==> src/rtl/parity_pkg.sv <==
// Shared definitions for the parity stream checker: FSM state encoding,
// parity mode constants, the registered result bundle and the next-state rule.
package parity_pkg;

  // Frame tracking states (kept as plain constants for legacy compatibility)
  localparam logic [0:0] ST_IDLE  = 1'b0;
  localparam logic [0:0] ST_FRAME = 1'b1;

  // Parity mode selector values for odd_mode
  localparam logic MODE_EVEN = 1'b0;
  localparam logic MODE_ODD  = 1'b1;

  // Per-word result reported one cycle after acceptance
  typedef struct packed {
    logic valid;
    logic par_err;
    logic lrc_err;
    logic frame_end;
  } result_t;

  // Frame FSM transition for one clock edge. A last word always closes the
  // frame (and a single-word frame never leaves IDLE); any other accepted
  // word opens or continues a frame; an idle cycle changes nothing.
  function automatic logic [0:0] next_state(input logic [0:0] cur,
                                            input logic       valid,
                                            input logic       last);
    logic [0:0] nxt;
    nxt = cur;
    if (valid) begin
      nxt = last ? ST_IDLE : ST_FRAME;
    end
    return nxt;
  endfunction

endpackage

==> src/rtl/parity_word.sv <==
// Combinational single-word parity check: flags an error when the XOR of the
// data bits and the transmitted parity bit differs from the selected mode.
module parity_word
  import parity_pkg::*;
#(
  parameter int DATA_W = 8
) (
  input  logic [DATA_W-1:0] data,
  input  logic              par,
  input  logic              odd_mode,
  output logic              err
);

  logic total;

  // Even mode expects the overall XOR to be 0, odd mode expects 1
  always_comb begin
    total = ^data ^ par;
    err   = (odd_mode == MODE_ODD) ? ~total : total;
  end

endmodule

==> src/rtl/parity_stream_check.sv <==
// Streaming parity / LRC checker. Every accepted word gets a registered
// result one cycle later; frames are tracked so the last word's data can be
// compared against the XOR of all earlier words in the frame. Error words
// are counted (saturating) and latched into a sticky flag.
module parity_stream_check
  import parity_pkg::*;
#(
  parameter int DATA_W = 8,
  parameter int CNT_W  = 8
) (
  input  logic              clk,
  input  logic              n_rst,
  input  logic              odd_mode,
  input  logic              clr,
  input  logic              in_valid,
  input  logic [DATA_W-1:0] in_data,
  input  logic              in_par,
  input  logic              in_last,
  output logic              out_valid,
  output logic              par_err,
  output logic              lrc_err,
  output logic              frame_end,
  output logic              err_flag,
  output logic [CNT_W-1:0]  err_cnt
);

  localparam logic [CNT_W-1:0] CNT_MAX = '1;
  localparam logic [CNT_W-1:0] CNT_ONE = CNT_W'(1);

  logic [0:0]        state;
  logic [DATA_W-1:0] acc;
  result_t           res;

  logic              par_bad;
  logic [DATA_W-1:0] acc_ref;
  logic              lrc_bad;
  logic              word_err;

  parity_word #(
    .DATA_W (DATA_W)
  ) u_word (
    .data     (in_data),
    .par      (in_par),
    .odd_mode (odd_mode),
    .err      (par_bad)
  );

  // Evaluate the incoming word: LRC reference is zero outside a frame,
  // and only accepted words can be erroneous
  always_comb begin
    // NOTE: every signal written here gets a value on every path, so no latch is inferred.
    acc_ref  = (state == ST_FRAME) ? acc : '0;
    lrc_bad  = in_last && (in_data != acc_ref);
    word_err = in_valid && (par_bad || lrc_bad);
  end

  // Frame state and running LRC accumulator; gaps leave both untouched
  always_ff @(posedge clk or negedge n_rst) begin
    // NOTE: sequential state uses non-blocking assignments so all registers update together.
    if (!n_rst) begin
      state <= ST_IDLE;
      acc   <= '0;
    end else begin
      state <= next_state(state, in_valid, in_last);
      if (in_valid) begin
        if (in_last) begin
          acc <= '0;
        end else if (state == ST_IDLE) begin
          acc <= in_data;
        end else begin
          acc <= acc ^ in_data;
        end
      end
    end
  end

  // Registered per-word result, valid exactly one cycle after acceptance
  always_ff @(posedge clk or negedge n_rst) begin
    if (!n_rst) begin
      res <= '0;
    end else begin
      res.valid     <= in_valid;
      res.par_err   <= in_valid && par_bad;
      res.lrc_err   <= in_valid && lrc_bad;
      res.frame_end <= in_valid && in_last;
    end
  end

  // Error bookkeeping: clr wipes history but the word registered at the same
  // edge still counts, so a clearing edge leaves either 0/0 or 1/1
  always_ff @(posedge clk or negedge n_rst) begin
    if (!n_rst) begin
      err_cnt  <= '0;
      err_flag <= 1'b0;
    end else if (clr) begin
      err_cnt  <= word_err ? CNT_ONE : '0;
      err_flag <= word_err;
    end else if (word_err) begin
      err_flag <= 1'b1;
      if (err_cnt != CNT_MAX) begin
        err_cnt <= err_cnt + CNT_ONE;
      end
    end
  end

  assign out_valid = res.valid;
  assign par_err   = res.par_err;
  assign lrc_err   = res.lrc_err;
  assign frame_end = res.frame_end;

endmodule

==> config.mk <==
export PLATFORM = ihp-sg13g2
export DESIGN_NAME = parity_stream_check
export DESIGN_NICKNAME = d
export VERILOG_FILES = /design/src/rtl/parity_pkg.sv /design/src/rtl/parity_word.sv /design/src/rtl/parity_stream_check.sv
export SDC_FILE = /design/constraint.sdc
export NUM_CORES = 1
export LEC_CHECK = 0
export ABC_AREA = 1
export BUFFER_PORTS_ARGS = -buffer_cell sg13g2_buf_4
export CAP_MARGIN = 15
export CORE_MARGIN = 20
export CORE_UTILIZATION = 48
export CTS_CLUSTER_SIZE = 7
export DETAILED_ROUTE_END_ITERATION = 16
export PLACE_DENSITY = 0.71
export SLEW_MARGIN = 20
export SYNTH_ARGS = -nofsm -noshare
export SYNTH_HDL_FRONTEND = slang
export SYNTH_SLANG_ARGS = --single-unit
==> constraint.sdc <==
create_clock -name clk -period 2.7 [get_ports clk]
set_clock_uncertainty 0.2 [all_clocks]
set_input_delay 0.405 -clock clk [delete_from_list [all_inputs] [get_ports clk]]
set_output_delay 0.405 -clock clk [all_outputs]
set_load 0.05 [all_outputs]
# After elaboration in Yosys (flattened, before gate mapping)
# Index checks and enable logic that the tools add are counted.
# word_totals
output_inout_bits	13
wordCells	35
regBits	22
input_bits	15
# classes
add_sub_neg	1
n_eq_ne	2
n_mux	11
reduce_logical	10
n_bitwise	3
# op_table
op	n
8-bit two-way mux	6
8-bit by 1-bit adder with 8-bit output (second input constant)	1
8-bit != test	1
8-bit != test (second input constant)	1
8-bit XOR reduction	1
8-bit bitwise XOR	1
1-bit logical AND	5
1-bit two-way mux	5
2-bit nonzero test	2
2-bit AND reduction	1
1-bit logical OR	1
1-bit inverter	1
1-bit bitwise XOR	1

# Longest topological paths before layout
# Gate-level depths: netlist of run 1.
# logic_depth
depth_word	8
depth_mapped	15

# Hierarchy
# From an unflattened synthesis of run 1, not the netlist that was laid out.
# hier_totals
cells_unflattened	168
hier_area_um2	2418.6
# modules_own_cells
module	instances	area_each_um2	cells_each	seq_area_each_um2
parity_stream_check	1	2061.1	128	1077.8
parity_word	1	357.4	40	0.0

# Worst setup path before layout of run 1
# OpenSTA, ideal clock, no wires.
# synth_timing
kind	reg-to-reg
startpoint	register err_cnt[0]
endpoint	register err_cnt[0]
t_arrival_ps	1181
synth_period_minus_slack_ps	1501
path_stages_with_launch	16
required_time_ps	2380
setup_ps	120
setup_slack_ps	1199
cell_sequence	dfrbpq_1 -> nand2_2 -> inv_2 -> nand2_1 -> inv_2 -> nand2_1 -> inv_2 -> nand2_2 -> inv_2 -> nand2_2 -> nor2b_2 -> nand2_2 -> nand2_2 -> nand2_2 -> nand2_1 -> nand2_1
# synth_via
elab_chain_cells	4
word_cells_on_any_way	7
# synth_rtl
element	line_no	rtl
start: declaration	parity_stream_check.sv:24	output logic [CNT_W-1:0] err_cnt
start signal: assignment	parity_stream_check.sv:96	err_cnt <= word_err ? CNT_ONE : '0;
start signal: assignment	parity_stream_check.sv:101	err_cnt <= err_cnt + CNT_ONE;
8-bit by 1-bit adder with 8-bit output	parity_stream_check.sv:101	
8-bit two-way mux	parity_stream_check.sv:100	if (err_cnt != CNT_MAX) begin
8-bit two-way mux	parity_stream_check.sv:98	end else if (word_err) begin
8-bit two-way mux	parity_stream_check.sv:95	end else if (clr) begin
# Parallel ways exist; a longest one is shown, timed or not. The select of a mux whose other input is x is not followed.
# A chain may end at the register's enable or synchronous reset.

# Worst setup path in the final report of run 1
# layout_timing
startpoint	register state
endpoint	register err_cnt[0]
# layout_via
elab_chain_cells	7
word_cells_on_any_way	9
# layout_rtl
element	line_no	rtl
start: declaration	parity_stream_check.sv:30	logic [0:0] state;
start signal: assignment	parity_stream_check.sv:64	state <= next_state(state, in_valid, in_last);
8-bit two-way mux (*)	parity_stream_check.sv:52	acc_ref = (state == ST_FRAME) ? acc : '0;
8-bit != test (*)	parity_stream_check.sv:53	lrc_bad = in_last && (in_data != acc_ref);
1-bit logical AND (*)	parity_stream_check.sv:53	
1-bit logical OR (*)	parity_stream_check.sv:54	word_err = in_valid && (par_bad || lrc_bad);
1-bit logical AND (*)	parity_stream_check.sv:54	
1-bit two-way mux / 2-bit nonzero test (equally long branches)	--	
8-bit two-way mux / 2-bit AND reduction (equally long branches)	--	
# Mark *: on every way between the ends. The rest lies on a longest branch, timed or not.

==> flow_metrics.tcl, run 1 <==
set metrics [dict create \
    ys.flop_type "dfrbpq_1" \
    worst_path_max_delay_cell "dfrbpq_1" \
    endpoint "err_cnt[0]" \
    synth.avg_cell_area_sq_um 15.2 \
    crit_type "reg2reg" \
    start_util_pct 51.9 \
    wirelength_um 3910 \
    cts_setup_buffers 0 \
    cp.depth 10 \
    synthesis.nets 167 \
    drive_gt1_share_pct 27.4 \
    yosysSeqAreaShare_pct 46.8 \
    crit_family "simple AND/OR/NAND/NOR gates" \
    dp_cells 183 \
    fillerInstances 265 \
    pwr-share-seq_pct 65.7 \
    setup.worst_path.end_class "flop" \
    grt_max_degree 9 \
    drt-initial-drc-count 57 \
    synth_seq_cells 22 \
    area_growth_pct 18.7 \
    p_int_uw 572 \
    yosys.area_share.simple_pct 29.7 \
    metal3_length_um 1760 \
    first_global_vias 1070 \
    critPathLaunchType "flop" \
    path_max_fanout 8 \
    synth_cell_types 20 \
    wl_per_cell_um 20.6 \
    dp_hpwl_um 3160 \
    fin_area_sq_um 2740 \
    cts_tree "done" \
    fin_crit_ns 1.66 \
    cts_made_buffers 5 \
    reg2regPathDepth 10 \
    ant_nets 0 \
    fp-row-count 17 \
    worstHoldPathType "in2reg" \
    path_buf_inv 1 \
    nets 205 \
    cts-root-buf "buf_2" \
    cp.required_ns 2.59 \
    arrival_ns 1.55 \
    synth_compound_area_share_pct 5.12 \
    ir_worst_vdd_mv 3.57 \
    cts_htree_levels 2 \
    post_dp_cell_area_sq_um 2680 \
    reg2reg_slack_ns 1.04 \
    drt_pre_antenna_iters 4 \
    r2r-start "state" \
    num_vias 997 \
    synth_comb_area_leader "simple AND/OR/NAND/NOR gates" \
    synthMuxAreaShare_pct 0 \
    p_sw_share_pct 23.1 \
    status "complete, no violations" \
    syn_area_sq_um 2300 \
    core_area_sq_um 4440 \
    dieHeight_um 109 \
    power_frac_clock_pct 14.7 \
    taps 0 \
    synth-xor-area-share_pct 11.3 \
    cts.sinks 22 \
    finalSetupTns_ns 0 \
    antenna_found_initial 0 \
    portBuffers 27 \
    wl_metal4_um 3 \
    cap_viol_max_count 0 \
    grt_usage_pct 5.12 \
    clk_path_buf_depth 2 \
    leakagePower_uw 0.117 \
    drv_fanout 0 \
    gp_congestion 0.508 \
    fmaxAchievable_mhz 601 \
    grt-ovfl-total 0 \
    clk_latency_ns 0.21 \
    switching_power_uw 172 \
    ctsResizeCount 0 \
    worst_pin_slew_ns 0.204 \
    netlist_instances 152 \
    final_cells 190 \
    yosys_warnings 1 \
    io_pins 28 \
    p_per_area_nw_per_um2 272 \
    cp_slowest_stage_delay_ns 0.23 \
    grt_pass1_wl_um 6610 \
    finalSetupViolations 0 \
    rsz0062_at_grt "no" \
    design.die.area_sq_um 11900 \
    hold_viol 0 \
    slew_violations 0 \
    total_power_uw 744 \
    metal2Wirelength_um 2140 \
    via_per_inst 5.25 \
    r2r_end "err_cnt[0]" \
    ctsHoldBuffers 0 \
    antennaDiodeCount 0 \
    clk_pin_slew_ns 0.06 \
    comb_power_share_pct 19.6 \
    max_slew_margin_pct 91.9 \
    min_period_over_period_pct 61.6 \
    die_w_um 109 \
    drc 0 \
    crit_chain "buf_1 > nand2_1 > xnor2_1 > nor3_2 > a21o_2 > nand2_2 > nand2_2 > nand2_2 > nand2_1 > nand2_1" \
    holdWs_ns 0.101 \
    crit_start "state" \
]
-- worst reg2reg max path, stage delays in order, from the launching register on --
cell	delay [ns]
dfrbpq_1	0.23
buf_1	0.20
nand2_1	0.11
xnor2_1	0.15
nor3_2	0.12
a21o_2	0.13
nand2_2	0.08
nand2_2	0.09
nand2_2	0.12
nand2_1	0.06
nand2_1	0.06
-- synthesized netlist by cell type, types with 2 or more instances --
| library cell | instances | share of area (%) |
|---|---|---|
| o21ai_1 | 9 | 3.5 |
| nor3_2 | 2 | 1.4 |
| dfrbpq_1 | 22 | 47 |
| nor2_1 | 7 | 2.2 |
| nor3_1 | 6 | 2.4 |
| nand3_1 | 9 | 3.5 |
| xor2_1 | 7 | 4.4 |
| nand2b_1 | 3 | 1.2 |
| inv_2 | 5 | 1.6 |
| nand2_2 | 11 | 5.2 |
| nand2_1 | 42 | 13 |
| inv_1 | 11 | 2.6 |
| xnor2_1 | 11 | 6.9 |
-- placed cells by master (no fill, tap or decap) --
cell type,netlist,routed
nand2b_1,3,3
xnor2_1,11,11
buf_1,1,7
buf_2,0,5
dfrbpq_1,22,22
a21o_2,1,1
xor2_1,7,7
nand3_1,9,9
o21ai_1,9,9
nor2b_2,1,1
inv_2,5,5
nor3_2,2,2
nor3_1,6,6
inv_1,11,13
buf_4,1,27
nand2_1,42,42
a21oi_1,1,1
nand2_2,11,11
nor2_1,7,7
a21o_1,1,1
-- how the worst min path moves through the flow --
stage | startpoint | endpoint | slack [ns] | depth (start not counted)
after floorplan | acc[1] | acc[1] | 0.07 | 2
after global placement | acc[6] | acc[6] | 0.08 | 2
after detailed placement | acc[0] | acc[0] | 0.09 | 2
after CTS | in_valid | out_valid | 0.09 | 1
after global routing | in_valid | out_valid | 0.06 | 1
final | in_valid | out_valid | 0.10 | 1
-- stage by stage --
| stage | setup slack (ns) | util (%) |
|---|---|---|
| 5_1_grt | 0.862 | 61.6 |
| 4_1_cts | 1.00 | 61.6 |
| 2_1_floorplan | 1.20 | - |
| 3_3_place_gp | 1.04 | 60.3 |
| 3_5_place_dp | 0.989 | 60.3 |
| 6_report | 1.04 | 61.6 |
-- power groups by stage --
stage | Sequential [uW] | Combinational (uW) | Clock, uW
after floorplan | 523 | 68.3 | 0
after global placement | 496 | 144 | 0
after detailed placement | 497 | 147 | 0
after CTS | 489 | 148 | 113
after global routing | 491 | 162 | 129
final | 489 | 146 | 109
-- metal layers --
metal   part of all wire, %  GRT usage, %
Metal5                    0             0
Metal4                0.077             0
Metal3                   45          8.13
Metal2                   55          13.0
-- flip-flops by register name, summed over array words and instances (netlist names) --
name / count
out_valid: 1
frame_end: 1
err_flag: 1
par_err: 1
err_cnt: 8
acc: 8
state: 1
lrc_err: 1
-- final cells by class --
class	instances	area [sq um]	share of cell area (%)
flip-flops and latches	22	1080	39.4
multi-input cells	111	1060	38.9
clock inverters	2	10.9	0.398
inverters	16	96.2	3.51
clock buffers	5	45.4	1.66
repair buffers	34	443	16.2
-- cell families (layout without fill, tap and decap cells) --
group | count (synthesis) | in the layout
AOI/OAI and AO/OA | 12 | 12
and+or+nand+nor | 81 | 81
DFF | 22 | 22
buffers and inverters | 19 | 57
xor gates and xnor gates | 18 | 18
No activity file was read; power rests on OpenSTA's default activity.
==> run 2: changes to the inputs <==
Settings changed: PLACE_DENSITY 0.71 to 0.74.
Clock period 2.7 ns to 1.5 ns, I/O delays scaled along.
==> flow_metrics.tcl, run 2 (synthesized netlist as in run 1, its figures left out) <==
set metrics [dict create \
    status "complete, no violations" \
    power_frac_clock_pct 14.6 \
    total_power_uw 1370 \
    drv_fanout 0 \
    critPathLaunchType "flop" \
    area_growth_pct 24.3 \
    path_max_fanout 7 \
    reg2reg_slack_ns 0.09 \
    slew_violations 0 \
    design.die.area_sq_um 11900 \
    wirelength_um 3860 \
    grt-ovfl-total 0 \
    p_int_uw 1060 \
    fin_crit_ns 1.41 \
    nets 215 \
    clk_path_buf_depth 2 \
    max_slew_margin_pct 91.4 \
    leakagePower_uw 0.117 \
    fin_area_sq_um 2860 \
    worst_pin_slew_ns 0.217 \
    cts-root-buf "buf_2" \
    rsz0062_at_grt "yes" \
    grt_max_degree 9 \
    drt_pre_antenna_iters 4 \
    drt-initial-drc-count 58 \
    p_sw_share_pct 22.7 \
    reg2regPathDepth 11 \
    cp.required_ns 1.38 \
    ant_nets 0 \
    via_per_inst 5.21 \
    finalSetupViolations 0 \
    worst_path_max_delay_cell "dfrbpq_2" \
    portBuffers 27 \
    mostFrequentLayoutCell "nand2_1" \
    cts_made_buffers 5 \
    setup.worst_path.end_class "flop" \
    io_pins 28 \
    pwr-share-seq_pct 64.2 \
    fp-row-count 17 \
    grt_pass1_wl_um 6470 \
    ir_worst_vdd_mv 7.92 \
    taps 0 \
    clk_pin_slew_ns 0.07 \
    switching_power_uw 311 \
    finish.utilization_pct 64.5 \
    crit_family "simple AND/OR/NAND/NOR gates" \
    r2r-start "state" \
    cts_tree "done" \
    dp_hpwl_um 3220 \
    p_per_area_nw_per_um2 478 \
    final_cell_mix "40 x nand2_1, 27 x buf_4, 20 x dfrbpq_1" \
    cp_slowest_stage_delay_ns 0.20 \
    cap_viol_max_count 0 \
    worstHoldPathType "in2async" \
    clk_latency_ns 0.20 \
    wl_per_cell_um 19.2 \
    grt_usage_pct 4.83 \
    cpMostUsedCell "nand2_2" \
    fmaxAchievable_mhz 709 \
    min_period_over_period_pct 94.0 \
    cts.sinks 22 \
    r2r_end "err_cnt[5]" \
    cts_htree_levels 2 \
    core_area_sq_um 4440 \
    drc 0 \
    antennaDiodeCount 0 \
    drive_gt1_share_pct 29.4 \
    top_regs "acc (8), err_cnt (8)" \
    crit_type "reg2reg" \
    path_buf_inv 1 \
    post_dp_cell_area_sq_um 2730 \
    dieHeight_um 109 \
    hold_viol 0 \
    first_global_vias 1056 \
    comb_power_share_pct 21.2 \
    start_util_pct 51.9 \
    die_w_um 109 \
    num_vias 1048 \
    arrival_ns 1.29 \
    gp_congestion 0.509 \
    crit_chain "buf_8 > nand2_2 > xor2_1 > nand2_1 > nor3_2 > a21o_2 > nand2_2 > nand2_2 > nand2_2 > nand2_1 > nand2_1" \
    antenna_found_initial 0 \
]
## run 2: changes by cell type in the layout (fill, tap and decap cells not counted), sizes merged
cell / change
buf: +9
dlygate4sd3: +2
## run 2: repair_timing
item / in CTS / in global routing
setup buffers: 0 / 3
endpoints found under the hold margin: 3 / 0
hold buffers: 2 / 0
endpoints found under the setup margin: 0 / 7
resized for setup: 0 / 5
## run 2: final cells by class
| class | instances | area (sq um) |
|---|---|---|
| clock buffer | 6 | 52.6 |
| clock inverter | 2 | 10.9 |
| fill | 232 | 1580 |
| inverter | 16 | 96.2 |
| multi-input combinational | 111 | 1070 |
| sequential | 22 | 1080 |
| timing repair buffer | 44 | 553 |
## run 2: power by group through the flow
stage | sequential [uW] | combinational (uW) | clock, uW
floorplan | 943 | 123 | 0
global placement | 892 | 273 | 0
detailed placement | 893 | 279 | 0
CTS | 879 | 284 | 205
global route | 883 | 317 | 228
finish | 879 | 291 | 200
## run 2: stage by stage
step,worst slack (ns),hold slack (ns),TNS [ns],cells
2_1_floorplan,0.0159,0.0572,0,152
3_3_place_gp,0.0685,0.0796,0,188
3_5_place_dp,0.0295,0.0853,0,188
4_1_cts,0.0503,0.0245,0,198
5_1_grt,-0.0152,0.00807,-0.0325,201
6_report,0.0905,0.0271,0,201
## run 2: routing by layer
layer	track usage (%)	wire length [um]
Metal4	0	43
Metal5	0	0
Metal2	12.4	2130
Metal3	7.56	1690
## run 2: how the worst max path moves through the flow
stage          startpoint          to  depth (start not counted)
6_report            state  err_cnt[5]                         11
5_1_grt             state  err_cnt[5]                         11
4_1_cts        err_cnt[0]  err_cnt[5]                         15
3_5_place_dp   in_data[6]  err_cnt[3]                         11
3_3_place_gp   in_data[2]  err_cnt[3]                         12
2_1_floorplan  err_cnt[1]  err_cnt[1]                         15
==> run 3: changes to the inputs <==
==> constraint.sdc (replaced) <==
create_clock -name clk -period 1.5 [get_ports clk]
set_clock_uncertainty 0.2 [all_clocks]
set_input_delay 0.075 -clock clk [delete_from_list [all_inputs] [get_ports clk]]
set_output_delay 0.075 -clock clk [all_outputs]
set_load 0.05 [all_outputs]
==> flow_metrics.tcl, run 3 (synthesized netlist as in run 1, its figures left out) <==
set metrics [dict create \
    ir_worst_vdd_mv 5.59 \
    wl_per_cell_um 20.8 \
    grt_usage_pct 5.17 \
    ant_nets 0 \
    fillerInstances 201 \
    cp.required_ns 1.38 \
    first_global_vias 1115 \
    top_regs "acc (8), err_cnt (8)" \
    worst_pin_slew_ns 0.219 \
    drv_fanout 0 \
    grt_max_degree 9 \
    cap_viol_max_count 0 \
    finalSetupTns_ns 0 \
    critPathLaunchType "flop" \
    drc 0 \
    fin_crit_ns 1.47 \
    slew_violations 0 \
    finalSetupViolations 0 \
    drive_gt1_share_pct 28.3 \
    path_max_fanout 7 \
    worst_slack_ns 0.0267 \
    nets 226 \
    dp_hpwl_um 3400 \
    cts-root-buf "buf_2" \
    num_vias 1122 \
    fp-row-count 17 \
    busiest_layer "Metal2" \
    clk_path_buf_depth 2 \
    status "complete, no violations" \
    cts_htree_levels 2 \
    drt-initial-drc-count 76 \
    core_area_sq_um 4440 \
    taps 0 \
    rsz0062_at_grt "yes" \
    die_w_um 109 \
    arrival_ns 1.35 \
    fin_area_sq_um 3060 \
    worstHoldPathType "reg2reg" \
    clk_latency_ns 0.20 \
    antenna_found_initial 0 \
    grt_use_metal3_pct 7.92 \
    multi_input_area_sq_um 1080 \
    hold_viol 0 \
    crit_type "reg2reg" \
    place_ws_ns 0.00210 \
    min_period_over_period_pct 98.2 \
    dieHeight_um 109 \
    start_util_pct 51.9 \
    final_cell_mix "38 x nand2_1, 27 x buf_4, 20 x dfrbpq_1" \
    grt-ovfl-total 0 \
    via_per_inst 5.29 \
    cts.sinks 22 \
    portBuffers 27 \
    regArea_sq_um 1080 \
    mostFrequentLayoutCell "nand2_1" \
    gr-usage-metal4_pct 0 \
    setup.worst_path.end_class "flop" \
    p_per_area_nw_per_um2 460 \
    use_metal2_pct 13.5 \
    post_dp_cell_area_sq_um 2710 \
    cts_made_buffers 5 \
    drt_pre_antenna_iters 4 \
    fmaxAchievable_mhz 679 \
    gp_congestion 0.511 \
    max_slew_margin_pct 91.3 \
    antennaDiodeCount 0 \
    wirelength_um 4410 \
    io_pins 28 \
    area_growth_pct 32.6 \
    clk_pin_slew_ns 0.08 \
    design.die.area_sq_um 11900 \
    grt_pass1_wl_um 6900 \
    leakagePower_uw 0.113 \
    cts_tree "done" \
]
run 3: layout make-up:
class                      count  share of cell area [%]
sequential                    22                    35.4
timing repair buffer          55                    24.1
multi-input combinational    111                    35.3
clock inverter                 2                   0.356
inverter                      16                    3.15
clock buffer                   6                    1.72
run 3: path summary, 6_finish.rpt:
kind	start	end	slack, ns	cells after the start
min	acc[6]	acc[6]	0.11	2
min in group asynchronous	n_rst	err_cnt[1]	0.25	2
max reg2reg	state	err_cnt[3]	0.03	11
max in group asynchronous	n_rst	err_cnt[7]	0.56	3
min reg2reg	acc[6]	acc[6]	0.11	2
max	state	err_cnt[3]	0.03	11
run 3: repair_timing:
action | CTS | global route
setup endpoints to repair | 6 | 7
hold buffers | 12 | 0
setup buffers | 1 | 5
endpoints found under the hold margin | 22 | 0
gates resized for setup | 0 | 7
pin swaps | 1 | 7
run 3: metrics by stage:
step | std cells | hold slack (ns) | power [uW] | utilization [%]
floorplan | 152 | -0.0928 | 1070 | -
global placement | 186 | -0.0130 | 1160 | 60.9
detailed placement | 186 | -0.0114 | 1170 | 60.9
CTS | 207 | 0.112 | 1400 | 67.3
global route | 212 | 0.130 | 1460 | 68.8
finish | 212 | 0.107 | 1410 | 68.8
run 3: routing by layer:
layer	vias up	share of wire, %	wire length, um
Metal1	613	-	-
Metal3	26	44	1940
Metal4	0	2.8	123
Metal2	483	53	2350
Metal5	-	0	0
run 3: critical path, stage by stage, from the launching register on:
cell      delay [ns]
dfrbpq_2        0.21
buf_1           0.11
nand2_2         0.06
xor2_1          0.13
nand2_2         0.08
nor3_2          0.08
a21o_2          0.13
nand2_2         0.08
nand2_2         0.06
nand2_2         0.11
nand2_1         0.06
nand2_1         0.06
run 3: report_power, final:
part	total, uW	switching (uW)	internal, uW
clock	202	124	78.0
combinational	328	182	146
sequential	876	20.4	855
